==> src/rtl/packet_sum_accumulator_if.sv <==
// Operand stream in, packet-result stream out, for packet_sum_accumulator.
// The slave modport is the accumulator's view and the master modport is the surrounding logic's view.
interface packet_sum_accumulator_if #(
   parameter int N     = 8,
   parameter int CNT_W = 4
);
   logic             in_valid;
   logic             in_ready;
   logic [N-1:0]     in_data;
   logic             in_last;
   logic             out_valid;
   logic             out_ready;
   logic [N-1:0]     sum;
   logic             overflow;
   logic [CNT_W-1:0] count;

   modport slave (
      input  in_valid, in_data, in_last, out_ready,
      output in_ready, out_valid, sum, overflow, count
   );

   modport master (
      output in_valid, in_data, in_last, out_ready,
      input  in_ready, out_valid, sum, overflow, count
   );
endinterface

==> src/rtl/packet_sum_accumulator.sv <==
// Accumulates operands of a packet through a recursive ripple full_adder and
// presents the packet sum, a sticky carry-overflow flag and a saturating beat count.
module full_adder #(
   parameter int N = 8
) (
   input  logic [N-1:0] A,
   input  logic [N-1:0] B,
   input  logic         C_in,
   output logic [N-1:0] S,
   output logic         C_out
);
   generate
      if (N == 1) begin : g_bit
         assign S     = A ^ B ^ C_in;
         assign C_out = (A[0] & B[0]) | (C_in & (A[0] ^ B[0]));
      end else begin : g_split
         localparam int H = N / 2;
         logic c_mid;

         full_adder #(.N(H)) u_lo (
            .A     (A[H-1:0]),
            .B     (B[H-1:0]),
            .C_in  (C_in),
            .S     (S[H-1:0]),
            .C_out (c_mid)
         );

         full_adder #(.N(N-H)) u_hi (
            .A     (A[N-1:H]),
            .B     (B[N-1:H]),
            .C_in  (c_mid),
            .S     (S[N-1:H]),
            .C_out (C_out)
         );
      end
   endgenerate
endmodule

module packet_sum_accumulator #(
   parameter int N     = 8,
   parameter int CNT_W = 4
) (
   input  logic                        clk,
   input  logic                        rst,
   input  logic                        clear,
   packet_sum_accumulator_if.slave     bus
);
   typedef enum logic {ACC, HOLD} state_t;

   state_t           state_q, state_d;
   logic [N-1:0]     acc_q, acc_d;
   logic             ovf_q, ovf_d;
   logic [CNT_W-1:0] cnt_q, cnt_d;

   logic [N-1:0]     add_s;
   logic             add_c;
   logic             beat;

   full_adder #(.N(N)) u_add (
      .A     (acc_q),
      .B     (bus.in_data),
      .C_in  (1'b0),
      .S     (add_s),
      .C_out (add_c)
   );

   assign beat = bus.in_valid && (state_q == ACC);

   always_comb begin
      state_d = state_q;
      acc_d   = acc_q;
      ovf_d   = ovf_q;
      cnt_d   = cnt_q;
      // clear beats both a concurrent beat and a concurrent output handshake
      if (clear) begin
         state_d = ACC;
         acc_d   = '0;
         ovf_d   = 1'b0;
         cnt_d   = '0;
      end else begin
         case (state_q)
            ACC: begin
               if (beat) begin
                  acc_d = add_s;
                  ovf_d = ovf_q | add_c;
                  cnt_d = (cnt_q == {CNT_W{1'b1}}) ? cnt_q : cnt_q + CNT_W'(1);
                  if (bus.in_last) state_d = HOLD;
               end
            end
            HOLD: begin
               if (bus.out_ready) begin
                  state_d = ACC;
                  acc_d   = '0;
                  ovf_d   = 1'b0;
                  cnt_d   = '0;
               end
            end
            default: state_d = ACC;
         endcase
      end
   end

   always_ff @(posedge clk) begin
      if (rst) begin
         state_q <= ACC;
         acc_q   <= '0;
         ovf_q   <= 1'b0;
         cnt_q   <= '0;
      end else begin
         state_q <= state_d;
         acc_q   <= acc_d;
         ovf_q   <= ovf_d;
         cnt_q   <= cnt_d;
      end
   end

   // Handshake outputs come from state alone, so there is no combinational input-to-output path
   assign bus.in_ready  = (state_q == ACC);
   assign bus.out_valid = (state_q == HOLD);
   assign bus.sum       = acc_q;
   assign bus.overflow  = ovf_q;
   assign bus.count     = cnt_q;
endmodule

==> src/flat_wrapper.sv <==
// flat-port wrapper written by rule: the top's interface ports become plain ports
module packet_sum_accumulator_flat 
#(
   parameter int N     = 8,
   parameter int CNT_W = 4
)
  (clk, rst, clear, bus_in_valid, bus_in_data, bus_in_last, bus_out_ready, bus_in_ready, bus_out_valid, bus_sum, bus_overflow, bus_count);
  packet_sum_accumulator_if #(.N(N), .CNT_W(CNT_W)) bus_i ();
  input  logic clk;
  input  logic rst;
  input  logic clear;
  input wire logic [$bits(bus_i.in_valid)-1:0] bus_in_valid;
  input wire logic [$bits(bus_i.in_data)-1:0] bus_in_data;
  input wire logic [$bits(bus_i.in_last)-1:0] bus_in_last;
  input wire logic [$bits(bus_i.out_ready)-1:0] bus_out_ready;
  output wire logic [$bits(bus_i.in_ready)-1:0] bus_in_ready;
  output wire logic [$bits(bus_i.out_valid)-1:0] bus_out_valid;
  output wire logic [$bits(bus_i.sum)-1:0] bus_sum;
  output wire logic [$bits(bus_i.overflow)-1:0] bus_overflow;
  output wire logic [$bits(bus_i.count)-1:0] bus_count;
  assign bus_i.in_valid = bus_in_valid;
  assign bus_i.in_data = bus_in_data;
  assign bus_i.in_last = bus_in_last;
  assign bus_i.out_ready = bus_out_ready;
  assign bus_in_ready = bus_i.in_ready;
  assign bus_out_valid = bus_i.out_valid;
  assign bus_sum = bus_i.sum;
  assign bus_overflow = bus_i.overflow;
  assign bus_count = bus_i.count;
  packet_sum_accumulator #(.N(N), .CNT_W(CNT_W)) u_core (.clk(clk), .rst(rst), .clear(clear), .bus(bus_i));
endmodule
==> config.mk <==
export PLATFORM = ihp-sg13g2
export DESIGN_NAME = packet_sum_accumulator_flat
export DESIGN_NICKNAME = d
export VERILOG_FILES = /design/src/rtl/packet_sum_accumulator_if.sv /design/src/rtl/packet_sum_accumulator.sv /design/src/flat_wrapper.sv
export SDC_FILE = /design/constraint.sdc
export NUM_CORES = 1
export LEC_CHECK = 0
export BUFFER_PORTS_ARGS = -buffer_cell sg13g2_buf_2
export CORE_AREA = 35 35 98 101
export CTS_BUF_LIST = sg13g2_buf_4 sg13g2_buf_8 sg13g2_buf_16
export CTS_CLUSTER_DIAMETER = 40
export DETAILED_ROUTE_END_ITERATION = 10
export DIE_AREA = 0 0 133 136
export HOLD_SLACK_MARGIN = 0.06
export MAX_ROUTING_LAYER = Metal4
export PLACE_DENSITY = 0.67
export SYNTH_ARGS = -nofsm -noshare
export SYNTH_HDL_FRONTEND = slang
export SYNTH_HIERARCHICAL = 1
export SYNTH_SLANG_ARGS = --single-unit
==> constraint.sdc <==
create_clock -name clk -period 4.3 [get_ports clk]
set_input_delay 1.29 -clock clk [delete_from_list [all_inputs] [get_ports clk]]
set_output_delay 1.29 -clock clk [all_outputs]
set_load 0.01 [all_outputs]
==> results.cfg, run 1 <==
[route]
drc = 0
postRouteAntennaNets = 0
totalWireLength_um = 3420
via_count = 794
wl_per_cell_um = 22.1
drtIter0Drc = 18
metal3_length_um = 1590
highest_layer = Metal4
dr.pass1.iters = 2
viasPerCell = 5.12
dr_wl_metal4_um = 2
wl_metal2_um = 1830

[layout]
final_core_utilization_pct = 53.0
syn_to_final_growth_pct = 25.3
multi_input_area_um2 = 869
antenna_cells = 0
drive_above_1_share_pct = 23.2
fill_cells = 235
instances_no_fill = 155
layout.nets = 171
seq_area_um2 = 686

[floorplan]
top_level_ports = 29
tapCellCount = 0
initial_utilization_pct = 42.3
die_area_mm2 = 0.0181
fp.dieH_um = 136
core_mm2 = 0.00380
fp.dieW_um = 133
rows = 16

[sta]
drv_fanout = 0
post-route-period-util_pct = 74.1
tightest_slew_ps = 171
fmax_ghz = 0.314
hold_viol_final = 0
slew_headroom_pct = 93.2
min_period_ps = 3190
report.final.slew_viol_count = 0
timing.hold.ws_ps = 288
rsz0062_at_grt = false
finalSetupViolations = 0
fin_tns_setup_ps = 0
fin_worst_skew_ps = 2.56

[clock_tree]
htreeDepth = 1
cts_buffers = 3
cts_sinks = 14
cts_buffer_depth = 2
clock_latency_ps = 170
cts_setup_buffers = 0
clk_pin_slew_worst_paths_ps = 50
root_buffer = buf_4
cts_resized = 0
cts_tree = done
cts_hold_buf = 0

[pwr]
total_leakage_power_nw = 118
p_per_area_mw_per_mm2 = 134
ir_worst_vdd_v = 0.000759

[setup_path]
start_kind = input port
r2r_setup_slack_ps = 2060
crit_path_end_kind = flip-flop
worstPathArrival_ps = 3230
cp_num_buf_inv = 1
cpLargestDelayFamily = simple AND/OR/NAND/NOR gates
path_max_fanout = 3
crit_top_cell = nor2_1
path_class = in -> reg
cpPeakStageDelay_ps = 140
cp_slowest_cell = nor2_1
worstPathCellList = buf_2, nor2_1, nor2_1, a21oi_1, nor2_1, a21oi_1, nor2_1, a21oi_1, nor2_1, a21oi_1, nor2_1, a21oi_1, nor2_1, a21oi_1, nor2_1, xnor2_1, xnor2_1, nand2_1, a21oi_1
cp.required_ps = 4350

[synth]
synth.distinct_cells = 22
synth-seq-cells = 14
avgSynthCellArea_um2 = 14.9
ys_warn_count = 19
netlist_instances = 108
synth_seq_area_share_pct = 42.7
synthesis.area_mm2 = 0.00161

[status]
outcome = finished, final reports clean

[global_route]
grt_util_all_layers_pct = 3.52
antenna_found_initial = 0
grt_max_degree = 9
grt_pass1_vias = 811
overflow = 0
grt_pass1_wl_um = 5080

[placement]
gp_congestion = 0.589
portBuffers = 28
dp_hpwl_um = 2950
place_inst = 152

[min_path]
hold_path.class = reg -> reg

[flow_run]
cap_violations = 0
==> logic make-up (layout without fill, tap and decap cells) <==
group	Yosys count	in the layout	synth area share [%]
XOR/XNOR	16	16	14.4
other	2	17	0.903
AND/OR/NAND/NOR	46	46	23.7
AO/OA/AOI/OAI	23	23	13.4
multiplexers	2	2	2.48
buffers and inverters	5	37	2.37
flip-flops	14	14	42.7
==> sequential cells by signal, summed over array words and instances, names as in the netlist <==
| register | count |
|---|---|
| u_core/bus.out_valid | 1 |
| u_core/bus.overflow | 1 |
| u_core/bus.sum | 8 |
| u_core/bus.count | 4 |
==> layout by cell type, fill, tap and decap left out <==
cell type | Yosys | routed
a21oi_1 | 21 | 21
a221oi_1 | 1 | 1
a22oi_1 | 1 | 1
and2_2 | 1 | 1
and4_1 | 1 | 1
buf_1 | 1 | 3
buf_2 | 0 | 28
buf_4 | 1 | 3
dfrbpq_1 | 14 | 14
inv_1 | 3 | 3
mux2_2 | 2 | 2
nand2_1 | 10 | 10
nand2_2 | 1 | 1
nand2b_1 | 2 | 2
nand3_1 | 9 | 9
nand4_1 | 1 | 1
nor2_1 | 18 | 18
nor2b_2 | 1 | 1
nor3_1 | 1 | 1
or2_1 | 1 | 1
tiehi | 1 | 14
tielo | 1 | 3
xnor2_1 | 16 | 16
==> path summary, 6_finish.rpt <==
check	cells past startpoint	to	start
setup / recovery	19	u_core/bus.sum[7]$_SDFFE_PP0P_	bus_in_data[0]
hold / removal	2	u_core/bus.overflow$_SDFFE_PP0P_	u_core/bus.overflow$_SDFFE_PP0P_
setup reg to reg	18	u_core/bus.sum[7]$_SDFFE_PP0P_	u_core/bus.sum[0]$_SDFFE_PP0P_
hold reg to reg	2	u_core/bus.overflow$_SDFFE_PP0P_	u_core/bus.overflow$_SDFFE_PP0P_
==> metrics by stage <==
stage	area, um2	total power [W]	setup slack, ps
final	2010	0.000271	1110
after global routing	2010	0.000281	849
after CTS	2010	0.000274	1110
after detailed placement	1970	0.000222	925
after global placement	1970	0.000221	1040
after floorplan	1720	0.000209	1280
==> power by group <==
| group | internal [W] | switching, W |
|---|---|---|
| registers | 0.000181 | 0.00000295 |
| logic | 0.0000165 | 0.0000189 |
| clock network | 0.0000258 | 0.0000259 |
==> synthesized netlist by cell type (all sizes together) <==
library cell  number  area, um2
mux2               2       39.9
nand2b             2       18.1
and4               1       14.5
a21oi             21        191
a22oi              1       10.8
nand4              1       10.9
nor2              18        131
a221oi             1       14.5
tiehi              1       7.26
nor2b              1       12.7
nand3              9       81.6
nand2             11       83.5
nor3               1       9.07
xnor2             16        232
tielo              1       7.26
dfrbpq            14        686
buf                2       21.8
inv                3       16.3
and2               1       10.9
or2                1       9.07
==> routing by layer <==
layer,track usage (%),up-vias
Metal1,-,451
Metal2,5.83,341
Metal3,4.46,2
Metal4,0,0
Metal5,-,-
==> area by class of cell <==
type | instances | area share, %
multi-input combinational | 87 | 43.2
inverter | 3 | 0.811
tie | 17 | 6.13
timing repair buffer | 31 | 13.7
sequential | 14 | 34.1
clock buffer | 3 | 2.16
==> worst min-delay path: cells and delay by family, from the launching register on <==
family / cells / cell delay (ps)
AND/OR/NAND/NOR: 1 / 30
AO/OA/AOI/OAI: 1 / 40
flip-flops: 1 / 190
Power figures use the tool's default switching activity.
==> run 2: changes to the inputs <==
--- a/config.mk
+++ b/config.mk
@@ -13,7 +13,7 @@
 export DIE_AREA = 0 0 133 136
 export HOLD_SLACK_MARGIN = 0.06
 export MAX_ROUTING_LAYER = Metal4
-export PLACE_DENSITY = 0.67
+export PLACE_DENSITY = 0.69
 export SYNTH_ARGS = -nofsm -noshare
 export SYNTH_HDL_FRONTEND = slang
 export SYNTH_HIERARCHICAL = 1
==> constraint.sdc (replaced) <==
create_clock -name clk -period 2.9 [get_ports clk]
set_input_delay 0.87 -clock clk [delete_from_list [all_inputs] [get_ports clk]]
set_output_delay 0.87 -clock clk [all_outputs]
set_load 0.01 [all_outputs]
==> run 2 against run 1 <==
Against the previous run:
- power is 49% higher
- combinational power is 50% higher
- sequential power is 48% higher
- via count is 1.4% lower
- core utilization is 0.095 points higher
- largest power group unchanged
- sequential share of layout area is 0.061 points lower
- worst hold slack better by 5.4 ps
- highest routed layer unchanged
- wire length is 3.0% higher
- critical path depth stayed put
==> results.cfg, run 2 (synthesis results as in run 1) <==
[status]
outcome = finished, final reports clean

[route]
viasPerCell = 5.05
drc = 0
wl_per_cell_um = 22.7
totalWireLength_um = 3530
postRouteAntennaNets = 0
via_count = 783
drtIter0Drc = 31
dr.pass1.iters = 4

[global_route]
overflow = 0
grt_max_degree = 9
grt_pass1_vias = 804
grt_util_all_layers_pct = 3.58
antenna_found_initial = 0
grt_pass1_wl_um = 5060

[sta]
hold_viol_final = 0
timing.hold.ws_ps = 293
rsz0062_at_grt = false
min_period_ps = 2730
drv_fanout = 0
fin_worst_skew_ps = 0.152
fmax_ghz = 0.367
post-route-period-util_pct = 94.0
slew_headroom_pct = 92.6
report.final.slew_viol_count = 0
tightest_slew_ps = 186
finalSetupViolations = 0

[layout]
multi_input_area_um2 = 873
syn_to_final_growth_pct = 25.5
fill_cells = 229
seq_area_um2 = 686
most-common-layout-cells = 28 x buf_2, 21 x a21oi_1, 17 x nor2_1
drive_above_1_share_pct = 23.9
layout.nets = 171
antenna_cells = 0
layout_commonest_cell = buf_2
instances_no_fill = 155
largest_reg_flops = 8

[clock_tree]
clk_pin_slew_worst_paths_ps = 50
htreeDepth = 1
root_buffer = buf_4
cts_sinks = 14
cts_tree = done
cts_hold_buf = 0
cts_buffer_depth = 2
cts_setup_buffers = 0
cts_buffers = 3
cts_resized = 0
clock_latency_ps = 170

[setup_path]
crit_path_end_kind = flip-flop
rr_worst_depth = 18
path_class = in -> reg
cp-endpoint = u_core/bus.sum[7]$_SDFFE_PP0P_
path_max_fanout = 3
cp.required_ps = 2950
worstPathCellList = buf_2, nor2_1, nor2_1, a21oi_1, nor2_1, a21oi_1, nor2_1, a21oi_1, nor2_1, a21oi_1, nor2_1, a21oi_1, nor2_2, a21oi_1, nor2_1, xnor2_1, xnor2_1, nand2_1, a21oi_1
cp.depth = 19
timing.rr.start = u_core/bus.sum[0]$_SDFFE_PP0P_
r2r_setup_slack_ps = 710
cp_slowest_cell = nor2_1
cpPeakStageDelay_ps = 130
cp-startpoint = bus_in_data[0]
cp_num_buf_inv = 1
start_kind = input port
worstPathArrival_ps = 2780
cpLargestDelayFamily = simple AND/OR/NAND/NOR gates
r2r-end = u_core/bus.sum[7]$_SDFFE_PP0P_

[floorplan]
tapCellCount = 0
top_level_ports = 29
initial_utilization_pct = 42.3
rows = 16
fp.dieW_um = 133
die_area_mm2 = 0.0181
core_mm2 = 0.00380
fp.dieH_um = 136

[placement]
portBuffers = 28
dp_hpwl_um = 2960
gp_congestion = 0.669
place_inst = 152

[pwr]
total_leakage_power_nw = 118
p_per_area_mw_per_mm2 = 199
ir_worst_vdd_v = 0.00154

[min_path]
hold_path.class = reg -> reg

[flow_run]
cap_violations = 0
run 2: cell count changes in the layout (fill, tap and decap cells not counted):
cell | before | now
nor2_1 | 18 | 17
nor2_2 | 0 | 1
run 2: how the worst min path moves through the flow:
stage / start / end / slack, ps / depth (start not counted)
detailed placement: u_core/bus.overflow$_SDFFE_PP0P_ / u_core/bus.overflow$_SDFFE_PP0P_ / 280 / 2
finish: u_core/bus.overflow$_SDFFE_PP0P_ / u_core/bus.overflow$_SDFFE_PP0P_ / 290 / 2
global placement: u_core/bus.overflow$_SDFFE_PP0P_ / u_core/bus.overflow$_SDFFE_PP0P_ / 270 / 2
floorplan: u_core/bus.overflow$_SDFFE_PP0P_ / u_core/bus.overflow$_SDFFE_PP0P_ / 290 / 2
CTS: u_core/bus.overflow$_SDFFE_PP0P_ / u_core/bus.overflow$_SDFFE_PP0P_ / 300 / 2
global route: u_core/bus.overflow$_SDFFE_PP0P_ / u_core/bus.overflow$_SDFFE_PP0P_ / 310 / 2
run 2: layer usage:
metal / track usage (%) / routed length (um) / up-vias / share of wire (%)
Metal5: - / 0 / - / 0
Metal4: 0 / 45 / 0 / 1.3
Metal3: 4.79 / 1750 / 10 / 50
Metal2: 5.58 / 1740 / 322 / 49
Metal1: - / - / 451 / -
run 2: cell type report:
cell class,instances,share of cell area (%)
Clock buffer,3,2.16
Timing Repair Buffer,31,13.7
Tie cell,17,6.12
Inverter,3,0.809
Sequential cell,14,34.0
Multi-Input combinational cell,87,43.3
run 2: worst min-delay path, cell delays in order, from the launching register on:
cell	delay [ps]
dfrbpq_1	190
a21oi_1	40
nor2_1	30
run 2: where the power goes:
group          internal [W]   total, W  switching (W)
clock network     0.0000382  0.0000766      0.0000384
registers          0.000268   0.000272     0.00000422
logic             0.0000245  0.0000532      0.0000287
total              0.000331   0.000402      0.0000713
run 2: through the flow:
step	worst slack, ps	utilization [%]	setup TNS (ps)	instance area [um2]	total power, W
floorplan	300	-	0	1720	0.000309
finish	173	53.1	0	2020	0.000402
CTS	120	53.0	0	2010	0.000404
detailed placement	-53.2	51.8	-53.2	1970	0.000329
global placement	53.1	51.8	0	1970	0.000327
global route	1.54	53.1	0	2020	0.000416
